## src/rtl/circle_radius_solver.sv

```systemverilog
`default_nettype none
// ============================================================================
//  Module      : circle_radius_solver
//  Description : Recovers a circle radius from a measured perimeter or area.
//                Perimeter mode : r = P / (2*pi)   (one fixed-point multiply)
//                Area mode      : r = sqrt(A / pi) (multiply, then a
//                                 bit-serial restoring integer square root)
//                All values are unsigned UQ(WIDTH-FRAC).FRAC.
//  Ports       : clk, rst_n          clock, async active-low reset
//                start/in_ready     input request handshake (mode, in_val)
//                busy               high while MUL or SQRT is in progress
//                out_valid/out_ready result handshake, radius held until taken
//                radius             result, UQ.FRAC
//  Revision    : 1.0  initial release
// ============================================================================
module circle_radius_solver #(
  parameter int WIDTH   = 32,
  parameter int FRAC    = 8,
  parameter int INV_2PI = 10430,
  parameter int INV_PI  = 20861
) (
  input  logic             clk,
  input  logic             rst_n,
  input  logic             start,
  input  logic             mode,
  input  logic [WIDTH-1:0] in_val,
  output logic             in_ready,
  output logic             busy,
  output logic             out_valid,
  input  logic             out_ready,
  output logic [WIDTH-1:0] radius
);

  // Radicand is q with FRAC extra fraction bits, so its root is already UQ.FRAC.
  localparam int c_rad_w  = WIDTH + FRAC;
  localparam int c_root_w = c_rad_w / 2;
  // Partial remainder never exceeds 2*root, so root width + 2 bits suffice.
  localparam int c_rem_w  = c_root_w + 2;
  localparam int c_cnt_w  = (c_root_w > 1) ? $clog2(c_root_w) : 1;

  typedef enum logic [1:0] {
    S_IDLE = 2'd0,
    S_MUL  = 2'd1,
    S_SQRT = 2'd2,
    S_DONE = 2'd3
  } state_t;

  state_t               r_state;
  logic                 r_mode;
  logic [WIDTH-1:0]     r_val;
  logic [c_rad_w-1:0]   r_rad;
  logic [c_root_w-1:0]  r_root;
  logic [c_rem_w-1:0]   r_rem;
  logic [c_cnt_w-1:0]   r_cnt;
  logic                 r_in_ready;
  logic                 r_busy;
  logic                 r_out_valid;
  logic [WIDTH-1:0]     r_radius;

  logic [15:0]          w_k;
  logic [WIDTH-1:0]     w_q;
  logic [c_rem_w+1:0]   w_rem_sh;
  logic [c_rem_w+1:0]   w_trial;
  logic                 w_ge;
  logic [c_root_w-1:0]  w_root_nx;

  // Reciprocal constant is UQ0.16, so the product >> 16 always fits WIDTH bits.
  assign w_k = r_mode ? 16'(INV_PI) : 16'(INV_2PI);
  assign w_q = WIDTH'(({16'd0, r_val} * {{WIDTH{1'b0}}, w_k}) >> 16);

  // One restoring step: bring down the next two radicand bits and try to
  // subtract 4*root+1; success sets the next root bit.
  assign w_rem_sh  = {r_rem, r_rad[c_rad_w-1 -: 2]};
  assign w_trial   = {{(c_rem_w - c_root_w){1'b0}}, r_root, 2'b01};
  assign w_ge      = (w_rem_sh >= w_trial);
  assign w_root_nx = {r_root[c_root_w-2:0], w_ge};

  always_ff @(posedge clk or negedge rst_n) begin
    if (!rst_n) begin
      r_state     <= S_IDLE;
      r_mode      <= 1'b0;
      r_val       <= '0;
      r_rad       <= '0;
      r_root      <= '0;
      r_rem       <= '0;
      r_cnt       <= '0;
      r_in_ready  <= 1'b1;
      r_busy      <= 1'b0;
      r_out_valid <= 1'b0;
      r_radius    <= '0;
    end else begin
      case (r_state)
        S_IDLE: begin
          if (start) begin
            r_mode     <= mode;
            r_val      <= in_val;
            r_state    <= S_MUL;
            r_in_ready <= 1'b0;
            r_busy     <= 1'b1;
          end
        end

        S_MUL: begin
          if (!r_mode) begin
            r_radius    <= w_q;
            r_state     <= S_DONE;
            r_busy      <= 1'b0;
            r_out_valid <= 1'b1;
          end else begin
            r_rad   <= {w_q, {FRAC{1'b0}}};
            r_root  <= '0;
            r_rem   <= '0;
            r_cnt   <= c_cnt_w'(c_root_w - 1);
            r_state <= S_SQRT;
          end
        end

        S_SQRT: begin
          r_rad  <= {r_rad[c_rad_w-3:0], 2'b00};
          r_root <= w_root_nx;
          r_rem  <= w_ge ? c_rem_w'(w_rem_sh - w_trial) : c_rem_w'(w_rem_sh);
          if (r_cnt == '0) begin
            r_radius    <= {{(WIDTH - c_root_w){1'b0}}, w_root_nx};
            r_state     <= S_DONE;
            r_busy      <= 1'b0;
            r_out_valid <= 1'b1;
          end else begin
            r_cnt <= r_cnt - 1'b1;
          end
        end

        S_DONE: begin
          // A start coinciding with this handshake is not seen until IDLE.
          if (out_ready) begin
            r_out_valid <= 1'b0;
            r_in_ready  <= 1'b1;
            r_state     <= S_IDLE;
          end
        end

        default: begin
          r_state     <= S_IDLE;
          r_in_ready  <= 1'b1;
          r_busy      <= 1'b0;
          r_out_valid <= 1'b0;
        end
      endcase
    end
  end

  assign in_ready  = r_in_ready;
  assign busy      = r_busy;
  assign out_valid = r_out_valid;
  assign radius    = r_radius;

endmodule
`default_nettype wire

```

## config.mk

```make
export PLATFORM = asap7
export DESIGN_NAME = circle_radius_solver
export DESIGN_NICKNAME = d
export VERILOG_FILES = /design/src/rtl/circle_radius_solver.sv
export SDC_FILE = /design/constraint.sdc
export NUM_CORES = 1
export LEC_CHECK = 0
export ABC_AREA = 1
export BUFFER_PORTS_ARGS = -buffer_cell BUFx2_ASAP7_75t_R
export CAP_MARGIN = 20
export CORE_UTILIZATION = 50
export CORNER = BC
export DETAILED_ROUTE_END_ITERATION = 12
export PLACE_DENSITY = 0.69
export SLEW_MARGIN = 20
export SYNTH_ARGS = -nofsm -noshare
export SYNTH_HDL_FRONTEND = slang
export SYNTH_SLANG_ARGS = --single-unit
```

## constraint.sdc

```tcl
# times in ps, capacitances in fF
create_clock -name clk -period 1000 [get_ports clk]
set_input_delay 100 -clock clk [delete_from_list [all_inputs] [get_ports clk]]
set_output_delay 100 -clock clk [all_outputs]
set_load 2 [all_outputs]
```

-- After elaboration in Yosys (flattened, before gate mapping)
Index checks and enable logic that the tools add are counted.
- muxes and demuxes: 30
- equality and inequality tests: 9
- multiply operators: 1
- add/subtract/negate cells: 2
- reduce and logical (&&, ||, !) cells: 14
- order comparisons: 1
- operators with widths (operator ; number):
    one-hot mux 40 bit (2 select lines) ; 1
    2-to-1 mux 32 bit ; 2
    one-hot mux 32 bit (2 select lines) ; 1
    multiplier 32 x 15 -> 47 bit ; 1
    2-to-1 mux 22 bit ; 2
    one-hot mux 22 bit (2 select lines) ; 1
    2-to-1 mux 40 bit ; 1
    one-hot mux 20 bit (2 select lines) ; 1
    >= comparator 24 x 22 -> 1 bit ; 1
    subtractor 22 bit ; 1
    2-to-1 mux 20 bit ; 1
    2-to-1 mux 15 bit ; 1
    inequality test 2 bit, second input constant ; 6
    AND reduction 3 bit ; 4
    2-to-1 mux 5 bit ; 2
    one-hot mux 5 bit (2 select lines) ; 1
    2-to-1 mux 1 bit ; 9
    one-hot mux 2 bit (4 select lines) ; 1
    AND reduction 4 bit ; 2
    2-to-1 mux 2 bit ; 3
    one-hot mux 1 bit (3 select lines) ; 2
    nonzero test 3 bit ; 2
    logical NOT 5 bit ; 1
    subtractor 5 x 1 -> 5 bit, second input constant ; 1
    6 further kinds ; 9
- bits in registers: 157

-- Longest topological paths before layout
- depth after elaboration: 4
- gate-level depth with buffers: 28
- gate-level depth less buffers: 25

-- Least setup slack after synthesis
No wires, ideal clock.
- path kind: reg-to-reg
- start point: reg r_mode
- end point: reg r_rad[25]
- data required time: 984.6 ps
- setup slack: 340.2 ps
- arrival time: 644.4 ps
- library setup time: 15.4 ps
- buffers on the path: 4
- cell stages (with the launch flop): 26
- period minus slack after synthesis: 659.8 ps
- cells stage by stage: DFFASRHQNx1 BUFx12f BUFx2 BUFx2 BUFx2 AO21x1 XOR2x2 FAx1 INVx1 FAx1 FAx1 INVx1 FAx1 INVx1 FAx1 XOR2x2 AO21x1 AO21x1 AO21x1 AO21x1 AO21x2 AO21x2 AO21x1 XOR2x2 NAND2x1 OAI21x1
- cells in the longest elaborated chain, start to end: 4
- RTL lines (element ; line ; RTL):
    start: declaration ; 49 ; logic r_mode;
    start signal: assignment ; 95 ; r_mode <= mode;
    2-to-1 mux 15 bit ; 68 ; assign w_k = r_mode ? 16'(INV_PI) : 16'(INV_2PI);
    multiplier 32 x 15 -> 47 bit ; 69 ; assign w_q = WIDTH'(({16'd0, r_val} * {{WIDTH{1'b0}}, w_k}) >> 16);
    2-to-1 mux 40 bit ; 104 ; if (!r_mode) begin
    one-hot mux 40 bit (2 select lines) ; 92 ; case (r_state)
    end signal: assignment ; 110 ; r_rad <= {w_q, {FRAC{1'b0}}};
    end signal: assignment ; 119 ; r_rad <= {r_rad[c_rad_w-3:0], 2'b00};
    end: declaration ; 51 ; logic [c_rad_w-1:0] r_rad;
Parallel ways exist; a longest one is shown, timed or not. The select of a mux whose other input is x is not followed.
A chain may end at the register's enable or synchronous reset.

-- Final worst setup path
- start point: reg r_mode
- end point: reg r_rad[29]
Same word-level chain as after synthesis.

==> results.yml <==
cts:
  cts_max_path_buffers: 2
  cts_hold_buffers: 0
  cts_setup_buffers: 0
  cts_buffers: 17
  clock_latency_ps: 63
  cts_tree: "built"
  root_buffer: "BUFx8"
  clk_pin_slew_worst_paths_ps: 11
  h-tree-depth: 4
  cts_resized: 0
  clock-sinks: 148
drt:
  routedWlPerCell_um: 1.972
  drt_iter0_markers: 564
  wl_mm: 4.994
  drc: 0
  firstDrtPassIters: 4
  vias: 17566
  ant_nets: 0
  vias_per_cell: 6.935
floorplan:
  dieWidth_um: 25.00
  die_y_um: 25.00
  initial_core_util: 0.5082
  die-area_um2: 625.0
  core_um2: 520.5
  io_pins: 72
  rows: 84
finish:
  n_antenna_cell: 0
  n_fill_cell: 2735
  drive_gt1_frac: 0.2359
  nNetsFinal: 2617
  syn_to_final_growth_pct: 6.626
  final_cells: 2533
  design_area_um2: 282.0
yosys:
  ys_types: 42
  avgSynthCellArea_um2: 0.1192
  synth_area_leaders: "DFFASRHQNx1, FAx1, INVx1, XOR2x2, AO21x1"
  netlist_instances: 2218
  yosys_warnings: 1
  synthArstFlopShare: 1.000
  synth.top_cell.area_share: 0.2121
  synth_ff_type: "DFFASRHQNx1"
  seq_area_frac_synth: 0.2121
  synth_seq_cells: 148
  yosysTopAreaCell: "DFFASRHQNx1"
  syn_area_um2: 264.5
sta:
  relSlewSlack: 0.3108
  postLayoutSetupSlackWorst_ps: 229.4
  post-route-period-util: 0.7706
  clock_skew_ps: 6.601
  period_needed_ps: 770.6
  worst_pin_slew_ps: 220.5
  hold_viol_final: 0
  rsz0062_at_grt: "no"
  setup_viol: 0
  final.setup.tns_ps: 0
  slew_viol_final: 0
  maxClockFrequency_mhz: 1298
critical_path:
  path_cells: "INVx3 -> NOR2x1 -> NOR2x1 -> AOI21x1 -> XNOR2x2 -> OA21x2 -> FAx1 -> FAx1 -> INVx1 -> FAx1 -> INVx1 -> FAx1 -> XOR2x2 -> AO21x1 -> AO21x1 -> AO21x1 -> AO21x1 -> AO21x2 -> AO21x2 -> NAND2x2 -> AND2x2 -> NAND2x1 -> AO21x2 -> OAI21x1"
  cp.required_ps: 1043
  slowest_stage: "DFFASRHQNx1"
  endpoint_kind: "flip-flop"
  worstSetupPathType: "reg2reg"
  critical-path-top-delay-family: "compound AO/OA/AOI/OAI gates"
  crit_buf_inv: 3
  start_kind: "flip-flop"
  arrival_ps: 814
  critPathMaxStageDelay_ps: 110
  cp_max_fo: 32
hold_path:
  hold_class: "reg2reg"
global_route:
  grt_pass1_vias: 16742
  grt_util_all_layers: 0.1024
  grt_pass1_wl_mm: 8.268
  grt_overflow: 0
  grt_start_max_net_pins: 80
placement:
  numPortBuffers: 70
  dpl.cell_count: 2499
  dp_hpwl_mm: 4.172
  place.gp.congestion: 0.6193
  dpl-instance-area_um2: 273.2
  dp_worst_setup_slack_ps: 242.4
run:
  maxCapViolations: 0
outcome:
  outcome: "finished clean"
area by class of cell:
cell class	count	area (um2)	share of cell area
flip-flops and latches	148	56.10	0.1989
tie cells	149	6.517	0.02311
clock inverters	11	2.041	0.007238
clock buffers	21	6.124	0.02171
repair buffers	79	6.488	0.02301
well taps	168	4.899	0.01737
multi-input cells	1458	177.8	0.6304
inverters	499	22.07	0.07827
flip-flops by register name (all words and copies together), names as in the netlist, 2 cells and up:
signal and cells:
r_val 32, r_rad 32, radius 31, r_cnt 5, r_state 2, r_rem 22, r_root 20
worst reg2reg max path, stage by stage, from the launching register on:
cell and delay [ps]:
DFFASRHQNx1 110, INVx3 73, NOR2x1 62, NOR2x1 21
AOI21x1 16, XNOR2x2 32, OA21x2 21, FAx1 50
FAx1 41, INVx1 16, FAx1 31, INVx1 13
FAx1 49, XOR2x2 34, AO21x1 19, AO21x1 19
AO21x1 16, AO21x1 15, AO21x2 23, AO21x2 26
NAND2x2 13, AND2x2 16, NAND2x1 6, AO21x2 20
OAI21x1 10
cell usage in the layout (no fill, tap or decap), types with 33 or more instances in the layout:
master,n
NAND2x1,96
AND2x2,170
BUFx2,69
AO21x1,216
AND3x1,38
TIEHIx1,148
AOI21x1,61
DFFASRHQNx1,148
OAI21x1,68
XOR2x2,126
XNOR2x2,33
OA21x2,56
FAx1,228
NOR2x1,204
INVx1,488
cells in the mapped netlist (5+ instances only):
| cell | number |
|---|---|
| INVx1 | 488 |
| FAx1 | 228 |
| AO21x1 | 216 |
| NOR2x1 | 206 |
| AND2x2 | 170 |
| DFFASRHQNx1 | 148 |
| XOR2x2 | 126 |
| BUFx2 | 103 |
| NAND2x1 | 96 |
| OAI21x1 | 68 |
| AOI21x1 | 61 |
| OA21x2 | 56 |
| AND3x1 | 39 |
| XNOR2x2 | 33 |
| AO32x1 | 32 |
| AOI22x1 | 26 |
| OAI22x1 | 16 |
| OR2x2 | 12 |
| NAND3x1 | 11 |
| OA22x2 | 10 |
| AO221x1 | 9 |
| NAND2x2 | 8 |
| INVx2 | 6 |
| NOR3x1 | 6 |
| MAJx2 | 5 |
| NOR2x2 | 5 |
path summary, 6_finish.rpt:
check | to | startpoint | depth (start not counted) | slack (ps)
hold / removal | out_valid | out_valid | 1 | 39
min in group asynchronous | radius[23] | rst_n | 2 | 48
max in group asynchronous | in_ready | rst_n | 3 | 847
setup reg to reg | r_rad[29] | r_mode | 24 | 229
setup / recovery | r_rad[29] | r_mode | 24 | 229
hold reg to reg | out_valid | out_valid | 1 | 39
logic make-up (layout without fill, tap and decap cells):
logic type | Yosys count | after routing | synth area share
buffers and inverters | 610 | 610 | 0.1159
xor gates and xnor gates | 161 | 161 | 0.09773
DFF | 148 | 148 | 0.2121
AOI/OAI and AO/OA | 506 | 506 | 0.2031
and+or+nand+nor | 558 | 558 | 0.1923
other | 2 | 149 | 0.0003307
adders and majority gates | 233 | 233 | 0.1784
routing by layer:
layer | up-vias | track usage | routed length, um
M5 | 6 | 0.01777 | 75
M2 | 10008 | 0.2446 | 1791
M1 | 6445 | - | -
M3 | 1017 | 0.2120 | 2581
M7 | - | 0 | 0
M4 | 90 | 0.02484 | 542
M6 | 0 | 0 | 2
through the flow:
stage / util / hold WS (ps)
6_report: 0.5418 / 38.83
5_1_grt: 0.5418 / 39.57
4_1_cts: 0.5406 / 39.02
3_5_place_dp: 0.5249 / 38.83
3_3_place_gp: 0.5249 / 38.64
2_1_floorplan: - / 36.86
Power is not shown: default switching activity piles up to over one toggle a cycle in this logic, so the estimate is an artifact.
